### src/rtl/lcd_line_arbiter.sv
// Round-robin arbiter that lets NREQ sources each write one 16-character line
// into the shared 32-byte LCD buffer, then holds that line for HOLD cycles.
module lcd_line_arbiter #(
    parameter int NREQ   = 4,
    parameter int HOLD   = 50_000_000,
    parameter int HOLD_W = 26
) (
    input  logic                clk,
    input  logic                rst,
    input  logic [NREQ-1:0]     req,
    input  logic [NREQ-1:0]     line,
    input  logic [8*NREQ-1:0]   chr_data,
    output logic [NREQ-1:0]     gnt,
    output logic [3:0]          chr_idx,
    output logic [NREQ-1:0]     done,
    output logic                busy,
    output logic                W,
    output logic [4:0]          WADD,
    output logic [7:0]          DIN
);

    localparam int IDX_W = (NREQ > 1) ? $clog2(NREQ) : 1;

    typedef enum logic [1:0] {IDLE, WRITE, DONE} state_t;

    state_t             state_reg;
    logic [NREQ-1:0]    gnt_reg;
    logic [NREQ-1:0]    done_reg;
    logic [3:0]         chr_idx_reg;
    logic               w_reg;
    logic [4:0]         wadd_reg;
    logic [7:0]         din_reg;
    logic [IDX_W-1:0]   rr_ptr_reg;
    logic [IDX_W-1:0]   sel_reg;
    logic               sel_line_reg;
    logic [HOLD_W-1:0]  hold_cnt_reg [2];

    logic [NREQ-1:0]    eligible;
    logic [NREQ-1:0]    elig_rot;
    logic [IDX_W-1:0]   cand [NREQ];
    logic [7:0]         chr_arr [NREQ];
    logic               pick_found;
    logic [IDX_W-1:0]   pick_idx;
    logic [IDX_W-1:0]   rr_next;

    // cand[k] is the requester visited k-th in the scan starting at rr_ptr
    generate
        for (genvar gi = 0; gi < NREQ; gi++) begin : g_req
            assign eligible[gi] = req[gi] && (hold_cnt_reg[line[gi]] == '0);
            assign cand[gi]     = IDX_W'((int'(rr_ptr_reg) + gi) % NREQ);
            assign elig_rot[gi] = eligible[cand[gi]];
            assign chr_arr[gi]  = chr_data[8*gi +: 8];
        end
    endgenerate

    always_comb begin
        pick_found = 1'b0;
        pick_idx   = '0;
        for (int k = NREQ - 1; k >= 0; k--) begin
            if (elig_rot[k]) begin
                pick_found = 1'b1;
                pick_idx   = cand[k];
            end
        end
    end

    assign rr_next = (sel_reg == IDX_W'(NREQ - 1)) ? '0 : sel_reg + 1'b1;

    always_ff @(posedge clk) begin
        if (rst) begin
            state_reg    <= IDLE;
            gnt_reg      <= '0;
            done_reg     <= '0;
            chr_idx_reg  <= '0;
            w_reg        <= 1'b0;
            wadd_reg     <= '0;
            din_reg      <= '0;
            rr_ptr_reg   <= '0;
            sel_reg      <= '0;
            sel_line_reg <= 1'b0;
        end else begin
            case (state_reg)
                IDLE: begin
                    done_reg <= '0;
                    w_reg    <= 1'b0;
                    if (pick_found) begin
                        sel_reg      <= pick_idx;
                        sel_line_reg <= line[pick_idx];
                        gnt_reg      <= NREQ'(1) << pick_idx;
                        chr_idx_reg  <= '0;
                        state_reg    <= WRITE;
                    end
                end
                WRITE: begin
                    // chr_data answers the chr_idx presented this cycle
                    w_reg    <= 1'b1;
                    wadd_reg <= {sel_line_reg, chr_idx_reg};
                    din_reg  <= chr_arr[sel_reg];
                    if (chr_idx_reg == 4'd15) begin
                        gnt_reg   <= '0;
                        done_reg  <= NREQ'(1) << sel_reg;
                        state_reg <= DONE;
                    end else begin
                        chr_idx_reg <= chr_idx_reg + 4'd1;
                    end
                end
                DONE: begin
                    done_reg   <= '0;
                    w_reg      <= 1'b0;
                    rr_ptr_reg <= rr_next;
                    state_reg  <= IDLE;
                end
                default: state_reg <= IDLE;
            endcase
        end
    end

    // Per-line hold timers; the reload on completion beats the decrement
    generate
        for (genvar gi = 0; gi < 2; gi++) begin : g_hold
            always_ff @(posedge clk) begin
                if (rst) begin
                    hold_cnt_reg[gi] <= '0;
                end else if (state_reg == DONE && sel_line_reg == 1'(gi)) begin
                    hold_cnt_reg[gi] <= HOLD_W'(HOLD);
                end else if (hold_cnt_reg[gi] != '0) begin
                    hold_cnt_reg[gi] <= hold_cnt_reg[gi] - 1'b1;
                end
            end
        end
    endgenerate

    assign gnt     = gnt_reg;
    assign done    = done_reg;
    assign chr_idx = chr_idx_reg;
    assign busy    = (state_reg != IDLE);
    assign W       = w_reg;
    assign WADD    = wadd_reg;
    assign DIN     = din_reg;

endmodule

### config.mk
export PLATFORM = asap7
export DESIGN_NAME = lcd_line_arbiter
export DESIGN_NICKNAME = d
export VERILOG_FILES = /design/src/rtl/lcd_line_arbiter.sv
export SDC_FILE = /design/constraint.sdc
export NUM_CORES = 1
export LEC_CHECK = 0
export CELL_PAD_IN_SITES_DETAIL_PLACEMENT = 0
export CELL_PAD_IN_SITES_GLOBAL_PLACEMENT = 1
export CORE_ASPECT_RATIO = 0.7
export CORE_MARGIN = 1.2
export CORE_UTILIZATION = 30
export CORNER = TC
export CTS_BUF_LIST = BUFx8_ASAP7_75t_R BUFx16f_ASAP7_75t_R
export CTS_CLUSTER_DIAMETER = 40
export DETAILED_ROUTE_END_ITERATION = 7
export DONT_BUFFER_PORTS = 1
export GPL_ROUTABILITY_DRIVEN = 0
export PLACE_DENSITY_LB_ADDON = 0.08
export SYNTH_ARGS = -nofsm -noshare
export SYNTH_HDL_FRONTEND = slang
export SYNTH_SLANG_ARGS = --single-unit
### constraint.sdc
# times in ps, capacitances in fF
create_clock -name clk -period 350 [get_ports clk]
set_clock_uncertainty 20 [all_clocks]
set_input_delay 52.5 -clock clk [delete_from_list [all_inputs] [get_ports clk]]
set_output_delay 52.5 -clock clk [all_outputs]
set_load 0.5 [all_outputs]
# After elaboration in Yosys (flattened, before gate mapping)
# Memories as Yosys holds them, arrays and structs flattened.
# Index checks and enable logic that the tools add are counted.
[op_classes]
addsub = 7
order_cmp = 6
eq_ne = 7
n_bitwise = 6
muxes = 54
reduce_logical = 22
n_shift = 2
[ops]
columns = ["operator", "count"]
rows = [
  ["26-bit zero test", 4],
  ["26-bit two-way mux", 4],
  ["26-bit nonzero test", 2],
  ["26-bit by 1-bit subtractor with 26-bit output (second input constant)", 2],
  ["1-bit two-way mux", 25],
  ["4-bit case mux with 2 select lines", 3],
  ["4-bit two-way mux", 5],
  ["8-bit binary-select mux with 2-bit select", 1],
  ["8-bit two-way mux", 2],
  ["2-bit by 3-bit < comparator with 1-bit output (second input constant)", 5],
  ["2-bit two-way mux", 7],
  ["1-bit binary-select mux with 2-bit select", 5],
  ["1-bit by 2-bit left shift with 4-bit output (first input constant)", 2],
  ["1-bit logical AND", 6],
  ["2-bit inequality test (second input constant)", 3],
  ["2-bit AND reduction", 3],
  ["3-bit AND reduction", 2],
  ["2-bit nonzero test", 3],
  ["2-bit by 1-bit adder with 2-bit output (second input constant)", 2],
  ["2-bit adder (second input constant)", 2],
  ["4-bit by 1-bit adder with 4-bit output (second input constant)", 1],
  ["2-bit equality test (second input constant)", 2],
  ["4-bit equality test (second input constant)", 1],
  ["1-bit OR", 4],
  ["other kinds (8)", 8],
]
[word_totals]
output_inout_bits = 27
word_cells = 115
mem_count = 1
ram_bits = 52
register_bits = 33
[memory_table]
columns = ["name", "words", "word_bits", "read_ports", "rd_ports_with_merged_regs", "wr", "line_no", "source"]
rows = [
  ["hold_cnt_reg", 2, 26, 6, 0, 2, "36", "logic [HOLD_W-1:0] hold_cnt_reg [2];"],
]

# Logic depth before layout (Yosys ltp)
# Gate-level depths: netlist of the first run.
# An unclocked memory read counts as a cell.
[logic_depth]
ltp_word = 12
mapped_depth = 9
ltp_nobuf = 8

# Least setup slack after synthesis of the first run
# Ideal clock, no wire load.
[synth_timing]
kind = "register to register"
startpoint = "memory hold_cnt_reg[1][3]"
endpoint = "register sel_line_reg"
required_time_ps = 309.6
t_arrival_ps = 336.7
setup_slack_ps = -27.2
stages_incl_launch_ff = 10
path_buffers = 1
setup_time_ps = 20.4
period_less_slack_ps = 377.2
path_cell_list = "DFFHQNx1 -> AND4x2 -> AND2x4 -> BUFx12f -> AND5x2 -> OAI21x1 -> AO222x2 -> OR4x1 -> NAND3x1 -> AO32x2"
[synth_rtl]
columns = ["element", "line_no", "source"]
rows = [
  ["start, declared", "36", ""],
  ["end signal, assigned", "88", "sel_line_reg <= line[pick_idx];"],
  ["end, declared", "35", "logic sel_line_reg;"],
]

==> run summary, run 1 <==
• outcome: finished with violations
• violations in the final reports: setup timing
• Starting Density: 30.5%
• remaining global-route overflow: 0
• master cell of the clock root buffer: BUFx8_ASAP7_75t_R
• First-pass DRT Iterations: 3
• count of warnings emitted by yosys: 1
• net count after synthesis: 562
• mean area per synthesized cell: 0.130 um^2
• count of endpoints failing hold in the final timing report: 0
• clock sink count: 85
• startpoint types: register
• GRT Resource Usage Total: 6.71%
• clock tree from TritonCTS: done
• cell with the largest stage delay on the worst path: DFFHQNx1_ASAP7_75t_R
• Top Ports: 69
• DP HPWL: 1.27 mm
• wire length of the first global-routing pass: 2.56 mm
• Routed WL per cell: 2.39 um
• Cells after DPL: 677
• net count of the finished layout: 656
• average via count per standard cell: 7.39
• Bufs on Longest Clock Path: 2
• count of inserted antenna diode cells: 0
• worst setup path class: reg2reg
• Worst Tran Pin Value: 107 ps
• M4 layer wire length in the routed design: 133 um
• portion of the clock cycle consumed by the worst path in the final layout: 103%
• count of nets left with antenna violations after detail routing: 0
• kind of path behind the tightest hold check: in2reg
• Crit path largest cell delay: 57 ps
• largest voltage drop on the vdd net: 0.00353 V
• switching power: 491 uW
• final cell utilization of the core: 36.9%
• part of the total power dissipated in sequential elements: 30.3%
• clock slew at reported path FFs: 17 ps
• routed via count: 5,244
• Clock Power Share: 14.6%
• die area: 305 um^2
• CP max FO: 6
• drt initial violations: 141
• sequential share of the synthesized area: 36.6%
• Max-Cap Viols: 0
• maximum number of pins on one net before global-route repair: 32
• total internal power: 992 uW
• Worst slew margin: 66.7%
• fraction of synthesis flops using an asynchronous set or reset pin: 0%
• number of buffer and inverter stages on the critical path: 1
• number of global-route vias before repair: 4,804
• Largest delay share family, worst path: simple AND/OR/NAND/NOR gates
• M3 Routed Length: 693 um
• core region area: 222 um^2
• Sw Ratio: 33.1%
• critical path cell sequence: AND5x2 -> AND2x4 -> BUFx6f -> AND3x4 -> OA21x2 -> AO222x2 -> OR4x1 -> NAND3x1 -> AO32x2
• total power density per cell area: 18,100 mW/mm^2
• crit path capture type: register
• insertion delay of the later-clocked pin in the worst-skew pair: 55 ps
• Layout Area Growth over Synthesis: 21.0%
• Port Buffers: 0
• worst path setup slack after routing: -9.07 ps
• minimum clock period after layout: 359 ps
• Final Max Slew Viols: 0
• maximum level of the CTS H-tree: 3
• gate count after technology mapping: 520
• critical path data required time: 374 ps
• wirelength, routed: 1.70 mm
• number of buffers inserted during clock tree synthesis: 9
• number of library cell types mapped by synthesis: 37
• mapped cell area: 67.8 um^2
• number of filler cells placed in the layout: 1,050
• flops & latches, synth: 85
• horizontal extent of the die: 20.4 um
• detailed-routing wirelength on M2: 781 um
• peak clock frequency supported by timing: 2.79 GHz
• share of layout cells above drive strength 1: 47.4%
• Vert. Die Dim: 15.0 um
• flip-flop cell with the highest count after synthesis: DFFHQNx1_ASAP7_75t_R
• data arrival at the endpoint of the critical path: 383 ps
• number of flip-flops in the largest register: 52
• DR DRC count: 0
• row count: 46
• LEAKAGE: 84.1 nW
• RSZ-0062 raised after global routing: yes
• final setup fails: 6
• number of standard cells in the final layout excluding fillers: 710
• part of the power in combinational logic: 55.0%
-- synthesized netlist by cell type (2+ instances only) --
library cell,number,share of area [%]
DFFHQNx1_ASAP7_75t_R,85,37
AND2x2_ASAP7_75t_R,46,5.9
INVx1_ASAP7_75t_R,46,3.0
AND3x1_ASAP7_75t_R,37,4.8
AO21x1_ASAP7_75t_R,35,4.5
OA21x2_ASAP7_75t_R,30,4.5
OA211x2_ASAP7_75t_R,26,4.5
AND4x1_ASAP7_75t_R,25,3.8
NAND2x1_ASAP7_75t_R,24,3.1
XNOR2x2_ASAP7_75t_R,22,5.2
OR3x1_ASAP7_75t_R,17,2.2
AOI21x1_ASAP7_75t_R,16,2.8
NOR2x1_ASAP7_75t_R,16,2.1
BUFx2_ASAP7_75t_R,14,1.5
OR2x2_ASAP7_75t_R,10,1.3
AND5x1_ASAP7_75t_R,9,1.5
OAI21x1_ASAP7_75t_R,9,1.5
OR4x1_ASAP7_75t_R,9,1.4
AND4x2_ASAP7_75t_R,7,1.2
AO22x1_ASAP7_75t_R,6,1.2
AO222x2_ASAP7_75t_R,5,1.3
AO221x1_ASAP7_75t_R,3,0.65
XOR2x2_ASAP7_75t_R,3,0.71
AND2x4_ASAP7_75t_R,2,0.43
AO31x2_ASAP7_75t_R,2,0.69
AO33x2_ASAP7_75t_R,2,0.43
BUFx3_ASAP7_75t_R,2,0.26
NAND3x1_ASAP7_75t_R,2,0.47
OA222x2_ASAP7_75t_R,2,0.52
-- layout make-up --
class                   instances  area (um^2)  area share, %
clock buffers                  12         2.10           2.56
inverters                      46         2.03           2.47
flip-flops and latches         85         24.8           30.2
repair buffers                101         9.20           11.2
multi-input cells             371         41.0           50.1
clock inverters                 3        0.146          0.178
well taps                      92         2.68           3.27
-- cells in the final DEF (no fill, tap or decap), drive strengths merged, types with 3 or more instances in the layout --
cell type	count
BUF	113
DFFHQN	85
INV	49
AND2	48
AND3	37
AO21	35
AND4	32
OA21	30
OA211	26
NAND2	24
XNOR2	22
OR3	17
AOI21	16
NOR2	16
OR2	10
AND5	10
OR4	9
OAI21	9
AO22	6
AO222	5
AO221	4
XOR2	3
-- power groups by stage --
stage | Sequential [mW] | Clock, mW | Combinational [mW]
2_1_floorplan | 0.477 | 0 | 0.557
3_3_place_gp | 0.463 | 0 | 0.769
3_5_place_dp | 0.461 | 0 | 0.771
4_1_cts | 0.450 | 0.221 | 0.785
5_1_grt | 0.453 | 0.231 | 0.855
6_report | 0.450 | 0.217 | 0.816
-- worst register-to-register path, stage by stage (launching register included) --
cell                  delay (ps)
DFFHQNx1_ASAP7_75t_R          57
AND5x2_ASAP7_75t_R            39
AND2x4_ASAP7_75t_R            25
BUFx6f_ASAP7_75t_R            21
AND3x4_ASAP7_75t_R            26
OA21x2_ASAP7_75t_R            30
AO222x2_ASAP7_75t_R           47
OR4x1_ASAP7_75t_R             38
NAND3x1_ASAP7_75t_R           16
AO32x2_ASAP7_75t_R            29
-- final timing paths --
| path | from | cells past startpoint | slack, ps | to |
|---|---|---|---|---|
| max | hold_cnt_reg[1][12] | 9 | -9 | sel_line_reg |
| max reg2reg | hold_cnt_reg[1][12] | 9 | -9 | sel_line_reg |
| min reg2reg | hold_cnt_reg[1][7] | 2 | 48 | hold_cnt_reg[1][7] |
| min | rst | 3 | 4 | hold_cnt_reg[0][13] |
-- metal layers --
| layer | track usage [%] | up-vias | part of all wire [%] |
|---|---|---|---|
| M5 | 2.33 | 0 | 5.1 |
| M7 | 0 | - | 0 |
| M3 | 11.2 | 243 | 41 |
| M1 | - | 2070 | - |
| M2 | 16.7 | 2871 | 46 |
| M4 | 2.85 | 60 | 7.8 |
| M6 | 0 | 0 | 0 |
-- what timing repair did --
action | in CTS | in global routing
hold endpoints to repair | 15 | 0
pin swaps | 17 | 30
setup buffers | 5 | 10
gates resized for setup | 6 | 14
hold buffers | 3 | 0
endpoints found under the setup margin | 11 | 20
-- stage by stage --
stage          setup WS, ps  setup TNS, ps  power (mW)  instance area, um^2  hold WS (ps)
2_1_floorplan         -15.9          -60.5        1.03                 68.4          29.8
3_3_place_gp          -14.6          -86.2        1.23                 76.9          33.6
3_5_place_dp          -16.0           -107        1.23                 76.9          34.3
4_1_cts               -11.2          -48.4        1.46                 80.3         0.828
5_1_grt               -19.1          -97.9        1.54                 82.0          1.59
6_report              -9.07          -31.4        1.48                 82.0          3.52
-- logic make-up after synthesis --
| group | Yosys count | share of synthesized area [%] |
|---|---|---|
| AO/OA/AOI/OAI | 141 | 23.6 |
| AND/OR/NAND/NOR | 205 | 28.6 |
| buffers and inverters | 64 | 5.33 |
| XOR/XNOR | 25 | 5.92 |
| flip-flops | 85 | 36.6 |
Power figures use the tool's default switching activity.
==> run 2, diff against run 1 <==
Settings changed: HOLD_SLACK_MARGIN set to 8.0.
==> run summary, run 2 (synthesized netlist as in run 1, its figures left out) <==
• outcome: finished with violations
• violations in the final reports: setup timing
• most frequent cells in the layout: BUFx3_ASAP7_75t_R (91), DFFHQNx1_ASAP7_75t_R (85), INVx1_ASAP7_75t_R (47)
• worst setup slack before clock tree synthesis: -16.0 ps, unchanged
• average via count per standard cell: 7.39, about the same
• M4 capacity usage during global routing: 2.85%, unchanged
• wire length of the first global-routing pass: 2.55 mm, -0.39%
• M3 Routed Length: 686 um, -1.0%
• maximum level of the CTS H-tree: 3, unchanged
• master cell of the clock root buffer: BUFx8_ASAP7_75t_R
• DP HPWL: 1.27 mm, unchanged
• clock slew at reported path FFs: 17 ps, about the same
• Sw Ratio: 33.1%, about the same
• Bufs on Longest Clock Path: 2, unchanged
• total power consumption of the routed design: 1.48 mW, about the same
• CP max FO: 6, unchanged
• total power density per cell area: 18,100 mW/mm^2, +0.12%
• total internal power: 992 uW, about the same
• Clock Power Share: 14.6%, about the same
• number of global-route vias before repair: 4,803, -0.021%
• count of endpoints failing hold in the final timing report: 0, unchanged
• number of flip-flops in the largest register: 52, unchanged
• Port Buffers: 0, unchanged
• commonest non-fill, non-tap cell in the layout: BUFx3_ASAP7_75t_R
• worst setup path class: reg2reg
• count of nets left with antenna violations after detail routing: 0, unchanged
• switching power: 491 uW, +0.10%
• portion of the clock cycle consumed by the worst path in the final layout: 103%, about the same
• number of buffers inserted during clock tree synthesis: 9, unchanged
• largest voltage drop on the vdd net: 0.00353 V, about the same
• number of standard cells in the final layout excluding fillers: 709, -0.14%
• count of inserted antenna diode cells: 0, unchanged
• Starting Density: 30.5%, unchanged
• horizontal extent of the die: 20.4 um, unchanged
• crit path capture type: register
• row count: 46, unchanged
• clock tree from TritonCTS: done
• kind of path behind the tightest hold check: in2reg
• grt M3 use: 11.0%, -0.16 points
• LEAKAGE: 84.0 nW, -0.16%
• GRT Resource Usage Total: 6.68%, -0.032 points
• GRT Max-Usage Layer: M2
• M4 layer wire length in the routed design: 134 um, +0.75%
• remaining global-route overflow: 0, unchanged
• DR DRC count: 0, unchanged
• Layout Area Growth over Synthesis: 20.8%, about the same
• Max-Cap Viols: 0, unchanged
• part of the power in combinational logic: 55.1%, about the same
• RSZ-0062 raised after global routing: yes
• clock sink count: 85, unchanged
• die area: 305 um^2, unchanged
• part of the total power dissipated in sequential elements: 30.3%, about the same
• insertion delay of the later-clocked pin in the worst-skew pair: 55 ps, about the same
• maximum number of pins on one net before global-route repair: 32, unchanged
• Final Max Slew Viols: 0, unchanged
• detailed-routing wirelength on M2: 781 um, unchanged
• Register-to-Register Setup Slack: -9 ps, about the same
• minimum clock period after layout: 359 ps, -0.217 ps
• core region area: 222 um^2, unchanged
• peak clock frequency supported by timing: 2.79 GHz, about the same
• Routed WL per cell: 2.38 um, -0.27%
• drt initial violations: 140, -0.71%
• net count of the finished layout: 655, -0.15%
• First-pass DRT Iterations: 3, unchanged
• Worst Tran Pin Value: 123 ps, +16.7 ps
• Worst slew margin: 61.5%, -5.2 points
• wirelength, routed: 1.69 mm, -0.41%
• Vert. Die Dim: 15.0 um, unchanged
• routed via count: 5,241, -0.057%
• share of layout cells above drive strength 1: 47.3%, -0.085 points
• Cells after DPL: 677, unchanged
• startpoint types: register
• final setup fails: 6, unchanged
• critical path data required time: 373 ps, about the same
• worst path setup slack after routing: -8.85 ps, +0.217 ps
• data arrival at the endpoint of the critical path: 382 ps, about the same
• Top Ports: 69, unchanged
• routing usage on M2: 16.8%, +0.023 points
## run 2: power by group through the flow
| stage | Clock [mW] | Combinational (mW) | Sequential, mW |
|---|---|---|---|
| after detailed placement | 0 | 0.771 | 0.461 |
| after CTS | 0.221 | 0.785 | 0.450 |
| after global placement | 0 | 0.769 | 0.463 |
| final | 0.217 | 0.817 | 0.450 |
| after global routing | 0.231 | 0.855 | 0.453 |
| after floorplan | 0 | 0.557 | 0.477 |
## run 2: path summary, 6_finish.rpt
check | startpoint | endpoint | cells past startpoint
worst min register to register | hold_cnt_reg[1][7] | hold_cnt_reg[1][7] | 2
worst max register to register | hold_cnt_reg[1][12] | sel_line_reg | 9
worst min-delay path | rst | hold_cnt_reg[1][24] | 3
worst max-delay path | hold_cnt_reg[1][12] | sel_line_reg | 9
## run 2: timing repair
action,4_1_cts,5_1_grt
hold buffers,2,0
resized for setup,6,14
pin swaps,17,30
setup buffers,5,10
setup endpoints to repair,11,20
endpoints found under the hold margin,18,0
## run 2: layout make-up
class / count / area [um^2]
Fill cell: 1049 / 140
Sequential cell: 85 / 24.8
Tap cell: 92 / 2.68
Clock inverter: 3 / 0.146
Timing Repair Buffer: 100 / 9.13
Inverter: 46 / 2.03
Multi-Input combinational cell: 371 / 41.0
Clock buffer: 12 / 2.10
## run 2: critical path: stages (launching register included)
cell and delay (ps):
DFFHQNx1_ASAP7_75t_R 57, AND5x2_ASAP7_75t_R 38, AND2x4_ASAP7_75t_R 25, BUFx6f_ASAP7_75t_R 20
AND3x4_ASAP7_75t_R 26, OA21x2_ASAP7_75t_R 30, AO222x2_ASAP7_75t_R 47, OR4x1_ASAP7_75t_R 38
NAND3x1_ASAP7_75t_R 16, AO32x2_ASAP7_75t_R 29
## run 2: metrics by stage
stage	util [%]	instance area, um^2	hold WS (ps)	setup TNS, ps
floorplan	-	68.4	29.8	-60.5
global placement	34.7	76.9	33.6	-86.2
detailed placement	34.7	76.9	34.3	-107
CTS	36.1	80.2	10.9	-50.6
global route	36.9	81.9	14.0	-101
finish	36.9	81.9	12.6	-32.4
## run 2: layer usage
layer / vias up / share of wire (%)
M1: 2068 / -
M2: 2885 / 46
M3: 228 / 41
M4: 60 / 7.9
M5: 0 / 5.2
M6: 0 / 0
M7: - / 0
==> run 3, diff against run 2 <==
Settings changed: ABC_AREA set to 1.
==> run summary, run 3 <==
• minimum clock period after layout: 406 ps, +47.5 ps
• data arrival at the endpoint of the critical path: 430 ps, +48 ps
• total non-filler cell area in the finished layout: 84.3 um^2, +2.9%
• Max-Cap Viols: 0, unchanged
• number of library cell types mapped by synthesis: 32, -14%
• CP Launch Point: hold_cnt_reg[0][17]
• master cell of the clock root buffer: BUFx8_ASAP7_75t_R
• number of flip-flops in the largest register: 52, unchanged
• clock slew at reported path FFs: 18 ps, about the same
• sequential share of the synthesized area: 35.5%, -1.0 points
• First-pass DRT Iterations: 4, +1
• number of standard cells in the final layout excluding fillers: 759, +7.1%
• flops & latches, synth: 85, unchanged
• RSZ-0062 raised after global routing: yes
• kind of path behind the tightest hold check: in2reg
• total power consumption of the routed design: 1.57 mW, +5.7%
• commonest non-fill, non-tap cell in the layout: BUFx3_ASAP7_75t_R
• mean area per synthesized cell: 0.125 um^2, -4.1%
• average via count per standard cell: 6.59, -11%
• Bufs on Longest Clock Path: 2, unchanged
• number of global-route vias before repair: 4,638, -3.4%
• wire length of the first global-routing pass: 2.37 mm, -7.0%
• Post-Route Setup TNS: -600 ps, -568 ps
• row count: 46, unchanged
• violations in the final reports: setup timing
• most used standard cell by instance count after synthesis: DFFHQNx1_ASAP7_75t_R
• core region area: 225 um^2, +1.5%
• flip-flop cell with the highest count after synthesis: DFFHQNx1_ASAP7_75t_R
• critical path cell sequence: NAND2x1 -> NOR2x1 -> NAND2x2 -> NOR2x2 -> BUFx6f -> NAND3x2 -> AOI21x1 -> NAND2x1 -> AOI21x1 -> INVx2 -> NAND2x2 -> NAND2x1 -> AOI21x1 -> NOR2x2 -> NAND2x1 -> NAND2x1 -> NAND2x1 -> AOI21x1
• Cells after DPL: 724, +6.9%
• post-placement cell area: 80.0 um^2, +4.0%
• fraction of synthesis flops using an asynchronous set or reset pin: 0%, unchanged
• clock sink count: 85, unchanged
• Final Max Slew Viols: 0, unchanged
• LEAKAGE: 82.6 nW, -1.7%
• Worst Tran Pin Value: 99.8 ps, -23.4 ps
• GRT Resource Usage Total: 5.98%, -0.70 points
• number of cell instances on the worst register-to-register path: 18, +9
• startpoint of the most critical register-to-register path: hold_cnt_reg[0][17]
• Layout Area Growth over Synthesis: 20.9%, about the same
• library cell with the largest summed area after synthesis: DFFHQNx1_ASAP7_75t_R
• Port Buffers: 0, unchanged
• part of the total power dissipated in sequential elements: 30.1%, -0.2 points
• crit path capture type: register
• Worst slew margin: 68.8%, +7.3 points
• largest voltage drop on the vdd net: 0.00470 V, +33%
• worst path setup slack after routing: -56.3 ps, -47.5 ps
• top post-synthesis cells by count: DFFHQNx1_ASAP7_75t_R (85), INVx1_ASAP7_75t_R (72), OA21x2_ASAP7_75t_R (58)
• clock tree from TritonCTS: done
• largest cells by area after synthesis: DFFHQNx1_ASAP7_75t_R (36%), OA21x2_ASAP7_75t_R (8.5%), NOR2x1_ASAP7_75t_R (6.4%)
• die area: 313 um^2, +2.5%
• Crit path largest cell delay: 61 ps, +3 ps
• area share of the leading cell type in the synthesized netlist: 35.5%, -1.0 points
• final setup fails: 12, +6
• count of warnings emitted by yosys: 1, unchanged
• Clock Power Share: 14.8%, +0.2 points
• Vert. Die Dim: 15.2 um, +1.2%
• gate count after technology mapping: 558, +7.3%
• peak clock frequency supported by timing: 2.46 GHz, -12%
• outcome: finished with violations
• cell with the largest stage delay on the worst path: DFFHQNx1_ASAP7_75t_R
• net count of the finished layout: 704, +7.5%
• count of inserted antenna diode cells: 0, unchanged
• count of endpoints failing hold in the final timing report: 0, unchanged
• routed via count: 5,005, -4.5%
• Critical Path End: sel_line_reg
• insertion delay of the later-clocked pin in the worst-skew pair: 58 ps, +2 ps
• wirelength, routed: 1.51 mm, -11%
• net count after synthesis: 600, +6.8%
• total power density per cell area: 18,600 mW/mm^2, +2.8%
• mapped cell area: 69.7 um^2, +2.9%
• critical path data required time: 374 ps, about the same
• Sw Ratio: 38.0%, +4.9 points
• most frequent cells in the layout: BUFx3_ASAP7_75t_R (86), DFFHQNx1_ASAP7_75t_R (85), INVx1_ASAP7_75t_R (72)
• most used cell along the critical path: NAND2x1_ASAP7_75t_R
• Register-to-Register Setup Slack: -56 ps, -47 ps
• worst setup path class: reg2reg
• Starting Density: 30.9%, +0.41 points
• CP max FO: 5, -1
• switching power: 597 uW, +21%
• count of nets left with antenna violations after detail routing: 0, unchanged
• remaining global-route overflow: 0, unchanged
• DR DRC count: 0, unchanged
• startpoint types: register
• total internal power: 972 uW, -2.0%
• critical register-to-register path endpoint: sel_line_reg
• drt initial violations: 67, -52%
• part of the power in combinational logic: 55.1%, about the same
• maximum level of the CTS H-tree: 3, unchanged
• Top Ports: 69, unchanged
• portion of the clock cycle consumed by the worst path in the final layout: 116%, +14 points
• maximum number of pins on one net before global-route repair: 30, -6.3%
• Routed WL per cell: 1.99 um, -17%
• horizontal extent of the die: 20.6 um, +1.3%
• share of layout cells above drive strength 1: 41.4%, -5.9 points
• DP HPWL: 1.17 mm, -7.5%
• number of buffers inserted during clock tree synthesis: 9, unchanged
• final cell utilization of the core: 37.4%, +0.50 points
run 3: worst min-delay path by stage:
stage,start,end,slack [ps],depth (start not counted)
global route,chr_data[0],DIN[0],10,2
detailed placement,rst,chr_idx[0],31,1
floorplan,chr_idx[2],chr_idx[2],41,1
finish,chr_data[0],DIN[0],12,2
global placement,rst,chr_idx[0],31,1
CTS,chr_data[1],DIN[1],10,2
run 3: cell families after synthesis:
group | Yosys count | share of synthesized area (%)
simple gates | 200 | 28.4
compound gates | 172 | 26.8
buf+inv | 88 | 6.23
flops | 85 | 35.5
xor+xnor | 13 | 2.99
run 3: area by class of cell:
cell class	count	area, um^2
clock buffers	10	1.90
clock inverters	6	0.539
fillers	1080	141
inverters	75	3.40
multi-input cells	385	41.6
flip-flops and latches	85	24.8
well taps	92	2.68
repair buffers	106	9.42
run 3: timing repair:
action                     CTS  global route
setup buffers                1             5
hold buffers                14             0
setup endpoints to repair   12            22
hold endpoints to repair    13             0
pin swaps                    7            11
resized for setup            4             4
run 3: per-stage QoR:
stage	worst slack [ps]	hold WS [ps]
3_3_place_gp	-54.3	31.2
3_5_place_dp	-58.6	31.3
4_1_cts	-57.2	9.71
5_1_grt	-74.3	9.62
2_1_floorplan	-58.0	40.6
6_report	-56.3	11.9
run 3: critical path: cells and delay by family (launching register included):
family	cells	cell delay, ps
AO/OA/AOI/OAI	4	67
flip-flops	1	61
AND/OR/NAND/NOR	12	204
buffers and inverters	2	38
run 3: power groups by stage:
stage	logic, mW	registers [mW]	clock network, mW
after floorplan	0.601	0.494	0
after global placement	0.824	0.485	0
after detailed placement	0.827	0.485	0
after CTS	0.857	0.474	0.238
after global routing	0.911	0.477	0.247
final	0.864	0.472	0.232
run 3: metal layers:
| metal | global-route usage (%) | wire, um | vias up |
|---|---|---|---|
| M2 | 15.3 | 714 | 2677 |
| M3 | 9.71 | 601 | 206 |
| M5 | 2.38 | 93 | 0 |
| M6 | 0 | 0 | 0 |
| M7 | 0 | 0 | - |
| M4 | 2.11 | 99 | 71 |
| M1 | - | - | 2051 |
